==> src/rtl/wav_cgc_pkg.sv <==
// wav_cgc_pkg: shared channel state encoding and counter sizing for the clock-gate controller
package wav_cgc_pkg;
  typedef enum logic [1:0] {OFF = 2'b00, WAKE = 2'b01, ON = 2'b10, HOLD = 2'b11} cgc_state_t;
  function automatic int cgc_cnt_w(input int wake, input int idle);
    int m;
    m = wake > idle ? wake : idle;
    return m == 0 ? 1 : $clog2(m + 1);
  endfunction
endpackage

==> src/rtl/wav_cgc_ch_fsm.sv <==
// wav_cgc_ch_fsm: one channel's wake/hold sequencer with settle and idle-hysteresis counter
module wav_cgc_ch_fsm
  import wav_cgc_pkg::*;
#(
  parameter int WAKE_CYC = 2,
  parameter int IDLE_CYC = 8
) (
  input  logic i_clk,
  input  logic i_rst_n,
  input  logic i_req,
  input  logic i_force_on,
  output logic o_en,
  output logic o_ack,
  output logic o_idle_nxt
);
  localparam int CNT_W = cgc_cnt_w(WAKE_CYC, IDLE_CYC);
  localparam logic [CNT_W-1:0] WAKE_LD = CNT_W'(WAKE_CYC > 0 ? WAKE_CYC - 1 : 0);
  localparam logic [CNT_W-1:0] IDLE_LD = CNT_W'(IDLE_CYC > 0 ? IDLE_CYC - 1 : 0);
  cgc_state_t r_state, w_state_nxt;
  logic [CNT_W-1:0] r_cnt, w_cnt_nxt;
  logic r_en, r_ack;
  logic w_act;
  assign w_act = i_req | i_force_on;
  always_comb begin
    w_state_nxt = r_state;
    w_cnt_nxt = r_cnt == '0 ? r_cnt : r_cnt - 1'b1;
    case (r_state)
      OFF: if (w_act) begin
        w_state_nxt = WAKE_CYC == 0 ? ON : WAKE;
        w_cnt_nxt = WAKE_LD;
      end
      WAKE: w_state_nxt = r_cnt == '0 ? ON : WAKE;
      ON: if (!w_act) begin
        w_state_nxt = IDLE_CYC == 0 ? OFF : HOLD;
        w_cnt_nxt = IDLE_LD;
      end
      HOLD: w_state_nxt = w_act ? ON : (r_cnt == '0 ? OFF : HOLD);
    endcase
  end
  always_ff @(posedge i_clk or negedge i_rst_n) begin
    if (!i_rst_n) begin
      r_state <= OFF;
      r_cnt <= '0;
      r_en <= 1'b0;
      r_ack <= 1'b0;
    end else begin
      r_state <= w_state_nxt;
      r_cnt <= w_cnt_nxt;
      r_en <= w_state_nxt != OFF;
      r_ack <= (w_state_nxt == ON) & i_req;
    end
  end
  assign o_en = r_en;
  assign o_ack = r_ack;
  assign o_idle_nxt = w_state_nxt == OFF;
endmodule

==> src/rtl/wav_cgc_rl.sv <==
// wav_cgc_rl: low-transparent latch clock gate, glitch-free, with scan bypass
module wav_cgc_rl (
  input  logic i_clk,
  input  logic i_clk_en,
  input  logic i_test_en,
  output logic o_clk
);
  logic r_en;
  always_latch begin
    if (!i_clk) r_en <= i_clk_en | i_test_en;
  end
  assign o_clk = i_clk & r_en;
endmodule

==> src/rtl/wav_cgc_mc_ctrl.sv <==
// wav_cgc_mc_ctrl: N independent req/ack clock-gate channels plus an all-idle status flag
module wav_cgc_mc_ctrl #(
  parameter int NUM_CH   = 4,
  parameter int WAKE_CYC = 2,
  parameter int IDLE_CYC = 8
) (
  input  logic              i_clk,
  input  logic              i_rst_n,
  input  logic              i_test_en,
  input  logic [NUM_CH-1:0] i_req,
  input  logic [NUM_CH-1:0] i_force_on,
  output logic [NUM_CH-1:0] o_ack,
  output logic [NUM_CH-1:0] o_clk,
  output logic [NUM_CH-1:0] o_clk_en,
  output logic              o_all_idle
);
  logic [NUM_CH-1:0] w_idle_nxt;
  logic r_all_idle;
  for (genvar g = 0; g < NUM_CH; g++) begin : g_ch
    wav_cgc_ch_fsm #(.WAKE_CYC(WAKE_CYC), .IDLE_CYC(IDLE_CYC)) u_fsm (
      .i_clk      (i_clk),
      .i_rst_n    (i_rst_n),
      .i_req      (i_req[g]),
      .i_force_on (i_force_on[g]),
      .o_en       (o_clk_en[g]),
      .o_ack      (o_ack[g]),
      .o_idle_nxt (w_idle_nxt[g])
    );
    wav_cgc_rl u_rl (
      .i_clk     (i_clk),
      .i_clk_en  (o_clk_en[g]),
      .i_test_en (i_test_en),
      .o_clk     (o_clk[g])
    );
  end
  always_ff @(posedge i_clk or negedge i_rst_n) begin
    if (!i_rst_n) r_all_idle <= 1'b1;
    else r_all_idle <= &w_idle_nxt;
  end
  assign o_all_idle = r_all_idle;
endmodule
==> config.mk <==
export PLATFORM = asap7
export DESIGN_NAME = wav_cgc_mc_ctrl
export DESIGN_NICKNAME = d
export VERILOG_FILES = /design/src/rtl/wav_cgc_pkg.sv /design/src/rtl/wav_cgc_ch_fsm.sv /design/src/rtl/wav_cgc_rl.sv /design/src/rtl/wav_cgc_mc_ctrl.sv
export SDC_FILE = /design/constraint.sdc
export NUM_CORES = 1
export LEC_CHECK = 0
export BUFFER_PORTS_ARGS = -buffer_cell BUFx2_ASAP7_75t_R
export CAP_MARGIN = 5
export CORE_MARGIN = 1
export CORE_UTILIZATION = 48
export CORNER = BC
export CTS_CLUSTER_DIAMETER = 40
export DETAILED_ROUTE_END_ITERATION = 10
export PLACE_DENSITY = 0.69
export SYNTH_ARGS = -nofsm -noshare
export SYNTH_HDL_FRONTEND = slang
export SYNTH_SLANG_ARGS = --single-unit
==> constraint.sdc <==
# times in ps, capacitances in fF
create_clock -name i_clk -period 190 [get_ports i_clk]
set_input_delay 28.5 -clock i_clk [delete_from_list [all_inputs] [get_ports i_clk]]
set_output_delay 28.5 -clock i_clk [all_outputs]
set_load 5 [all_outputs]
Word level (Yosys, flattened, before mapping)
Index checks and enable logic that the tools add are counted.

Bitwise operators: 16. Reduce and logical (&&, ||, !) cells: 17. Multiplexer cells: 44. Equality and inequality tests: 16. $add $sub $neg: 4.

Operators with widths (number): 4-bit 2-to-1 mux (12); 2-bit 2-to-1 mux (20); 2-bit case mux with 4 select lines (4); 4-bit case mux with 2 select lines (4); 2-bit equality test (second input constant) (12); 2-bit zero test (8); 4-bit zero test (4); 4-bit by 1-bit subtractor with 4-bit output (second input constant) (4); 1-bit AND (8); 2-bit by 1-bit equality test with 1-bit output (second input constant) (4); 1-bit bitwise OR (8); 2-bit nonzero test (4); 1-bit 2-to-1 mux (4); 4-bit AND reduction (1).

Output and inout bits: 13. Word-level logic and storage cells: 118. Register bits: 33. Bits in latches: 4. Bits of input ports: 11.

Depth between registers and ports, before layout
Gate-level depths: netlist (run 1).

Word-level depth: 6. Mapped depth: 5. Depth with buffers taken out: 4.

By module
A second synthesis (run 1) with hierarchy kept.

Cell total of the unflattened synthesis: 192. Area, all modules: 27.833 um^2.

Modules (own cells, without submodules): wav_cgc_ch_fsm (g_ch[1].u_fsm ...) (area each 6.401 um^2, times used 3, cells each 45); wav_cgc_ch_fsm (g_ch[0].u_fsm) (area each 6.124 um^2, times used 1, cells each 41); wav_cgc_rl (area each 0.481 um^2, times used 4, cells each 3); wav_cgc_mc_ctrl (area each 0.583 um^2, times used 1, cells each 4).

==> flow_metrics.tcl, run 1 <==
set metrics [dict create \
    syn_inst 200 \
    post-cts-setup-buffers 0 \
    gp_congestion 0.5344 \
    hold_viol 0 \
    hold_class "primary input to async pin" \
    r2r_start "g_ch[2].u_fsm.r_cnt[0]$_DFF_PN0_" \
    dp_hpwl_um 296.8 \
    clock_latency_ps 50 \
    outcome "finished, violations left" \
    rows 27 \
    io_buffer_count 23 \
    core_um2 55.11 \
    nNetsFinal 285 \
    mostFrequentLayoutCell "BUFx2" \
    final_cell_mix "BUFx2 (42), DFFASRHQNx1 (33), TIEHIx1 (33)" \
    ys_ff_latch 37 \
    synth_area_per_cell_um2 0.1391 \
    die-height_um 9.612 \
    peakVddDrop_mv 7.229 \
    grt_max_degree 22 \
    startpoint_type "latch" \
    dr.pass1.iters 2 \
    syn-cell-area_um2 27.82 \
    powerDensity_nw_per_um2 44460 \
    viasPerCell 5.505 \
    clkTransAtPathRegs_ps 23 \
    wl_um 409 \
    relSlewSlack 0.7836 \
    die_area_um2 92.39 \
    diodes 0 \
    ant_nets 0 \
    first_global_vias 1718 \
    drv_cap 0 \
    wl_per_cell_um 1.243 \
    tritoncts "done" \
    grt_overflow 0 \
    final_area_um2 34.61 \
    crit_type "latch to primary output" \
    power_mw 1.539 \
    initial_core_util 0.5048 \
    slew_violations 0 \
    syn2layout_area_growth_pct 24.42 \
    critical_path.startpoint "g_ch[1].u_rl.r_en$_DLATCH_N_" \
    yosysUniqueCellTypes 22 \
    drive_gt1_frac 0.3418 \
    pin_count 24 \
    setup_viol 8 \
    die_w_um 9.612 \
    fillers 314 \
    grt_util_all_layers 0.06235 \
    endpoint_kind "primary output" \
    reg2regPathDepth 4 \
    rsz0062_at_grt "true" \
    worst_slew_pin_slew_ps 69.25 \
    final.setup_skew_ps 3.505 \
    grt_pass1_wl_um 699 \
    failed_checks "negative setup slack" \
    worstPathArrival_ps 209 \
    place_area_um2 32.18 \
    cp.required_ps 162 \
    drtIter0Drc 58 \
    drc 0 \
    power.leakage_nw 17.76 \
    num_vias 1811 \
    cp_max_fo 1 \
    fin_ws_ps -47.13 \
    synth_warnings 1 \
]
timing repair:
item                                    4_1_cts  5_1_grt
hold buffers                                 13        0
hold endpoints to repair                     27        0
resized for setup                            12        0
endpoints found under the setup margin        8        8
report_power, final:
group / internal [mW] / switching, mW
logic: 0.309 / 0.288
clock network: 0.248 / 0.196
registers: 0.393 / 0.105
final cells by class:
class	count	area [µm²]	share of cell area
repair buffers	40	3.033	0.08762
multi-input cells	122	12.22	0.3530
inverters	27	1.181	0.03412
well taps	54	1.575	0.04549
flip-flops and latches	37	13.38	0.3867
tie cells	33	1.443	0.04170
clock buffers	16	1.779	0.05139
path summary, 6_finish.rpt:
path | to | slack (ps)
setup reg to reg | o_all_idle$_DFF_PN1_ | 25
max in group asynchronous | g_ch[3].u_fsm.r_cnt[2]$_DFF_PN0_ | 136
setup / recovery | o_clk[1] | -47
hold / removal | o_all_idle$_DFF_PN1_ | 3
min in group i_clk | g_ch[0].u_fsm.r_state[0]$_DFF_PN0_ | 9
hold reg to reg | g_ch[2].u_rl.r_en$_DLATCH_N_ | 40
layer usage:
layer	wire length, µm	part of all wire	global-route usage	vias up
M1	-	-	-	744
M2	164	0.40	0.1264	984
M3	196	0.48	0.1137	61
M4	34	0.083	0.03741	22
M5	14	0.034	0.03192	0
M6	0	0	0	0
M7	0	0	0	-
per-stage QoR:
stage | setup TNS (ps) | hold WS [ps] | setup WS, ps | std cells | utilization
finish | -186.7 | 2.941 | -47.13 | 329 | 0.6280
global route | -206.0 | 0.9944 | -51.94 | 329 | 0.6280
CTS | -193.1 | 1.307 | -48.50 | 329 | 0.6280
detailed placement | 0 | 40.60 | 7.108 | 304 | 0.5839
global placement | 0 | 40.76 | 7.241 | 304 | 0.5839
floorplan | 0 | 2.708 | 7.379 | 232 | -
critical path: stages (launching register included):
cell and delay [ps]:
DLLx1 34, AND2x2 15, BUFx6f 14
registers in the layout (all words and copies together) (netlist names):
register            flops
g_ch.u_fsm.r_cnt       16
g_ch.u_fsm.r_state      8
g_ch.u_fsm.o_ack        4
g_ch.u_fsm.o_en         4
g_ch.u_rl.r_en          4
o_all_idle              1
synthesized netlist by cell type:
cell / number / share of area
DLLx1: 4 / 0.031
XNOR2x2: 4 / 0.023
AND2x2: 19 / 0.060
NOR3x1: 4 / 0.023
AND3x1: 6 / 0.019
OAI22x1: 1 / 0.0052
NOR2x1: 16 / 0.050
NAND2x1: 18 / 0.057
AOI21x1: 14 / 0.059
AND4x2: 2 / 0.0084
BUFx2: 12 / 0.031
OA21x2: 8 / 0.029
AND3x2: 1 / 0.0037
OR2x2: 2 / 0.0063
BUFx4f: 1 / 0.0042
NOR3x2: 1 / 0.010
INVx1: 27 / 0.042
AO21x1: 20 / 0.063
TIEHIx1: 1 / 0.0016
AND4x1: 5 / 0.018
OA211x2: 1 / 0.0042
DFFASRHQNx1: 33 / 0.45
cells by family after synthesis:
logic type,Yosys count,share of synthesized area
simple gates,74,0.2558
xor+xnor,4,0.02306
compound gates,44,0.1604
flops,33,0.4497
latches,4,0.03145
other cells,1,0.001572
buf+inv,40,0.07809
Note: power is estimated with default switching activity, not from simulation.
==> run 2, diff against run 1 <==
==> constraint.sdc (replaced) <==
# times in ps, capacitances in fF
create_clock -name i_clk -period 290 [get_ports i_clk]
set_input_delay 43.5 -clock i_clk [delete_from_list [all_inputs] [get_ports i_clk]]
set_output_delay 43.5 -clock i_clk [all_outputs]
set_load 5 [all_outputs]
==> run 2 against run 1 <==
  * The run still ends with negative setup slack unresolved
  * Register-to-register slack better by 61 ps
  * Non-clock buffer count fell by 20
  * Final cell count decreased by 6.1%
  * Combinational power fell by 42%
  * Die area unchanged
  * Sequential power decreased by 31%
==> flow_metrics.tcl, run 2 (synthesis results as in run 1) <==
set metrics [dict create \
    whs_ps 3.238 \
    dp_hpwl_um 285.8 \
    rsz0062_at_grt "true" \
    pin_count 24 \
    first_global_vias 1640 \
    final.setup_skew_ps 2.660 \
    grt_pass1_wl_um 672 \
    slew_violations 0 \
    multi_input_area_um2 12.22 \
    power_mw 0.9415 \
    post-cts-setup-buffers 0 \
    worst_slew_pin_slew_ps 109.3 \
    grt_overflow 0 \
    setup_viol 8 \
    relSlewSlack 0.6583 \
    endpoint_kind "primary output" \
    worstPathArrival_ps 258 \
    largest_reg_flops 16 \
    peakVddDrop_mv 4.930 \
    nNetsFinal 265 \
    wl_m4_um 35 \
    die_area_um2 92.39 \
    reg.largest.list "g_ch.u_fsm.r_cnt x16, g_ch.u_fsm.r_state x8" \
    rows 27 \
    hold_viol 0 \
    outcome "finished, violations left" \
    gp_congestion 0.5366 \
    tritoncts "done" \
    clkTransAtPathRegs_ps 22 \
    hold_class "primary input to register" \
    regMostFlops "g_ch.u_fsm.r_cnt" \
    powerDensity_nw_per_um2 28780 \
    drv_cap 0 \
    r2r_slack_ps 86 \
    io_buffer_count 23 \
    viasPerCell 5.515 \
    critical_path.startpoint "g_ch[1].u_rl.r_en$_DLATCH_N_" \
    final_cells 309 \
    cp_max_fo 1 \
    cp.required_ps 247 \
    initial_core_util 0.5048 \
    power.leakage_nw 16.10 \
    dr.pass1.iters 2 \
    final_cell_mix "DFFASRHQNx1 (33), TIEHIx1 (33), BUFx2 (32)" \
    final_area_um2 32.72 \
    reg2regPathDepth 1 \
    place_area_um2 31.48 \
    die-height_um 9.612 \
    num_vias 1704 \
    dp_slack_ps 41.92 \
    crit_type "latch to primary output" \
    m3_length_um 180 \
    critPathCapture "o_clk[1]" \
    drt-m2-wl_um 151 \
    grt_max_degree 34 \
    ant_nets 0 \
    wl_per_cell_um 1.252 \
    top_layer "M5" \
    r2r_end "g_ch[0].u_rl.r_en$_DLATCH_N_" \
    syn2layout_area_growth_pct 17.61 \
    fillers 319 \
    drtIter0Drc 38 \
    seq_area_um2 13.38 \
    drc 0 \
    startpoint_type "latch" \
    grt_util_all_layers 0.06053 \
    clock_latency_ps 49 \
    min-delay-start "i_req[3]" \
    fin_util 0.5937 \
    failed_checks "negative setup slack" \
    drive_gt1_frac 0.2902 \
    r2r_start "g_ch[0].u_fsm.o_en$_DFF_PN0_" \
    fin_ws_ps -11.13 \
    die_w_um 9.612 \
    diodes 0 \
    wl_um 387 \
    dp.cells 296 \
    setup-tns-final_ps -42.09 \
    core_um2 55.11 \
]
==> run 2: cell count changes in the layout (fill, tap and decap cells not counted) <==
cell / before / now
BUFx2: 42 / 32
BUFx3: 8 / 0
BUFx12: 2 / 0
==> run 2: layout make-up <==
cell class                 instances  area share
clock buffer                      16     0.04456
inverter                          27     0.03610
multi-input combinational        122      0.3734
sequential                        37      0.4091
tap                               54     0.04813
tie                               33     0.04412
timing repair buffer              20     0.04456
==> run 2: how the worst min path moves through the flow <==
stage	depth (start not counted)	slack, ps	end
finish	3	3	g_ch[3].u_fsm.o_ack$_DFF_PN0_
global route	3	0.1	g_ch[3].u_fsm.o_ack$_DFF_PN0_
CTS	3	1	g_ch[3].u_fsm.o_ack$_DFF_PN0_
detailed placement	1	44	g_ch[1].u_rl.r_en$_DLATCH_N_
global placement	1	44	g_ch[1].u_rl.r_en$_DLATCH_N_
floorplan	0	18	o_all_idle$_DFF_PN1_
==> run 2: worst max-delay path, stage by stage, from the launching register on <==
cell and delay, ps:
DLLx1 33, AND2x2 15, BUFx6f 14
==> run 2: per-layer routing <==
| metal | vias to the layer above | GRT usage |
|---|---|---|
| M1 | 704 | - |
| M4 | 29 | 0.03467 |
| M3 | 63 | 0.1060 |
| M6 | 0 | 0 |
| M5 | 0 | 0.03907 |
| M2 | 908 | 0.1225 |
| M7 | - | 0 |
==> run 2: power by group <==
group / switching (mW) / internal (mW)
logic: 0.165 / 0.184
clock network: 0.124 / 0.125
registers: 0.0864 / 0.257
==> run 2: timing repair <==
action | in CTS | in global routing
resized for setup | 12 | 0
cloned | 0 | 0
hold buffers | 0 | 1
hold endpoints to repair | 0 | 1
endpoints found under the setup margin | 8 | 8
pin swaps | 0 | 0
==> run 3, diff against run 2 <==
--- a/config.mk
+++ b/config.mk
@@ -8,11 +8,10 @@
 export BUFFER_PORTS_ARGS = -buffer_cell BUFx2_ASAP7_75t_R
 export CAP_MARGIN = 5
 export CORE_MARGIN = 1
-export CORE_UTILIZATION = 48
+export CORE_UTILIZATION = 40
 export CORNER = BC
 export CTS_CLUSTER_DIAMETER = 40
 export DETAILED_ROUTE_END_ITERATION = 10
-export PLACE_DENSITY = 0.69
 export SYNTH_ARGS = -nofsm -noshare
 export SYNTH_HDL_FRONTEND = slang
 export SYNTH_SLANG_ARGS = --single-unit
==> constraint.sdc (replaced) <==
# times in ps, capacitances in fF
create_clock -name i_clk -period 310 [get_ports i_clk]
set_input_delay 46.5 -clock i_clk [delete_from_list [all_inputs] [get_ports i_clk]]
set_output_delay 46.5 -clock i_clk [all_outputs]
set_load 5 [all_outputs]
==> run 3 against run 2 <==
  * The flow still finishes with violations (negative setup slack)
  * Critical endpoint is now o_clk[0]
  * First-iteration DRC count shrank 71%
  * Clock power rose by 8.4%
  * Worst hold slack better by 1.1 ps
  * Sequential power decreased by 6.4%
  * Design area up 1.3%
  * Power fell by 2.4%
  * Routed wire length is 1.8% higher
  * Highest routed layer unchanged
  * Largest cell class unchanged
  * Global-route usage fell by 0.90 points
  * Register-to-register slack improved by 9 ps
  * Final cell count increased by 1.6%
  * Worst setup slack improved by 6.7 ps
==> flow_metrics.tcl, run 3 (synthesis results as in run 1) <==
set metrics [dict create \
    final_area_um2 33.14 \
    switching_share 0.3851 \
    m3_length_um 184 \
    r2r_start "g_ch[1].u_fsm.o_en$_DFF_PN0_" \
    tritoncts "done" \
    ant_nets 0 \
    final_cell_mix "DFFASRHQNx1 (33), TIEHIx1 (33), BUFx2 (29)" \
    r2r_end "g_ch[1].u_rl.r_en$_DLATCH_N_" \
    place_area_um2 31.65 \
    drc 0 \
    seqPwrFrac 0.350 \
    worstPathArrival_ps 268 \
    die_w_um 10.34 \
    crit_type "latch to primary output" \
    num_vias 1701 \
    dp_hpwl_um 304.9 \
    rows 30 \
    peakVddDrop_mv 5.692 \
    min-delay-start "i_req[1]" \
    final.setup_skew_ps 3.421 \
    p_sw_mw 0.3538 \
    hold_viol 0 \
    grt_max_degree 34 \
    power_frac_clock 0.294 \
    cts_hold_buf 0 \
    combinationalPowerShare 0.356 \
    pin_count 24 \
    worst_slew_pin_slew_ps 117.0 \
    die-height_um 10.34 \
    reg2regPathDepth 1 \
    rsz0062_at_grt "true" \
    fillers 372 \
    dr.pass1.iters 3 \
    cp_max_fo 1 \
    clock_latency_ps 50 \
    startpoint_type "latch" \
    slew_violations 0 \
    diodes 0 \
    p_int_mw 0.5648 \
    drive_gt1_frac 0.2874 \
    wl_m4_um 33 \
    grt_util_all_layers 0.05149 \
    fin_ws_ps -4.407 \
    setup_viol 8 \
    gp_congestion 0.5170 \
    power.leakage_nw 16.42 \
    whs_ps 4.383 \
    setup-tns-final_ps -16.50 \
    grt_overflow 0 \
    endpoint_kind "primary output" \
    critical_path.startpoint "g_ch[0].u_rl.r_en$_DLATCH_N_" \
    io_buffer_count 23 \
    powerDensity_nw_per_um2 27720 \
    outcome "finished, violations left" \
    initial_core_util 0.4157 \
    first_global_vias 1654 \
    clkTransAtPathRegs_ps 25 \
    drv_cap 0 \
    viasPerCell 5.417 \
    cp.required_ps 264 \
    hold_class "primary input to register" \
    relSlewSlack 0.6343 \
    regMostFlops "g_ch.u_fsm.r_cnt" \
    wl_um 394 \
    nNetsFinal 264 \
    die_area_um2 106.9 \
    reg.largest.list "g_ch.u_fsm.r_cnt x16, g_ch.u_fsm.r_state x8" \
    grt_pass1_wl_um 690 \
    failed_checks "negative setup slack" \
    core_um2 66.92 \
    wl_per_cell_um 1.255 \
    critPathCapture "o_clk[0]" \
    post-cts-setup-buffers 0 \
    drtIter0Drc 11 \
    drt-m2-wl_um 160 \
    syn2layout_area_growth_pct 19.13 \
    largest_reg_flops 16 \
    r2r_slack_ps 95 \
]
## run 3: cell types whose count changed in the layout (fill, tap and decap cells not counted), sizes merged
cell  delta
BUF      -1
## run 3: how the worst min path moves through the flow
stage / cells past startpoint / to / slack [ps]
after floorplan: 0 / o_all_idle$_DFF_PN1_ / 21
after global placement: 1 / g_ch[0].u_rl.r_en$_DLATCH_N_ / 44
after detailed placement: 1 / g_ch[0].u_rl.r_en$_DLATCH_N_ / 45
after CTS: 3 / g_ch[1].u_fsm.o_ack$_DFF_PN0_ / 3
after global routing: 3 / g_ch[1].u_fsm.o_ack$_DFF_PN0_ / 1
final: 3 / g_ch[1].u_fsm.o_ack$_DFF_PN0_ / 4
## run 3: layout make-up
type / count / area [µm²] / area share
multi-input combinational: 122 / 12.22 / 0.3687
timing repair buffer: 19 / 1.385 / 0.04180
tie: 33 / 1.443 / 0.04355
inverter: 27 / 1.181 / 0.03564
clock buffer: 16 / 1.779 / 0.05367
tap: 60 / 1.750 / 0.05279
sequential: 37 / 13.38 / 0.4039
## run 3: timing repair
action | in CTS | in global routing
setup endpoints to repair | 8 | 8
gates cloned | 0 | 0
gates resized for setup | 12 | 0
## run 3: stage by stage
| step | util | cells | setup WS, ps | power (mW) |
|---|---|---|---|---|
| floorplan | - | 232 | 49.38 | 0.7076 |
| global placement | 0.4730 | 302 | 49.33 | 0.7328 |
| detailed placement | 0.4730 | 302 | 48.33 | 0.7370 |
| CTS | 0.4952 | 314 | -6.411 | 0.9243 |
| global route | 0.4952 | 314 | -10.13 | 0.9557 |
| finish | 0.4952 | 314 | -4.407 | 0.9186 |
## run 3: worst max-delay path, stage by stage (launching register included)
cell    delay (ps)
DLLx1           34
AND2x2          15
BUFx6f          14
## run 3: metal layers
metal  part of all wire  global-route usage  vias up
M3                 0.47             0.09151       68
M1                    -                   -      702
M4                0.084             0.03331       19
M2                 0.41              0.1015      912
M7                    0                   0        -
M6                    0                   0        0
M5                0.041             0.02998        0
## run 3: power by group through the flow
| stage | Sequential (mW) | Combinational [mW] | Clock (mW) |
|---|---|---|---|
| floorplan | 0.315 | 0.312 | 0.0803 |
| global placement | 0.328 | 0.325 | 0.0803 |
| detailed placement | 0.328 | 0.328 | 0.0803 |
| CTS | 0.323 | 0.329 | 0.273 |
| global route | 0.328 | 0.344 | 0.284 |
| finish | 0.322 | 0.327 | 0.270 |
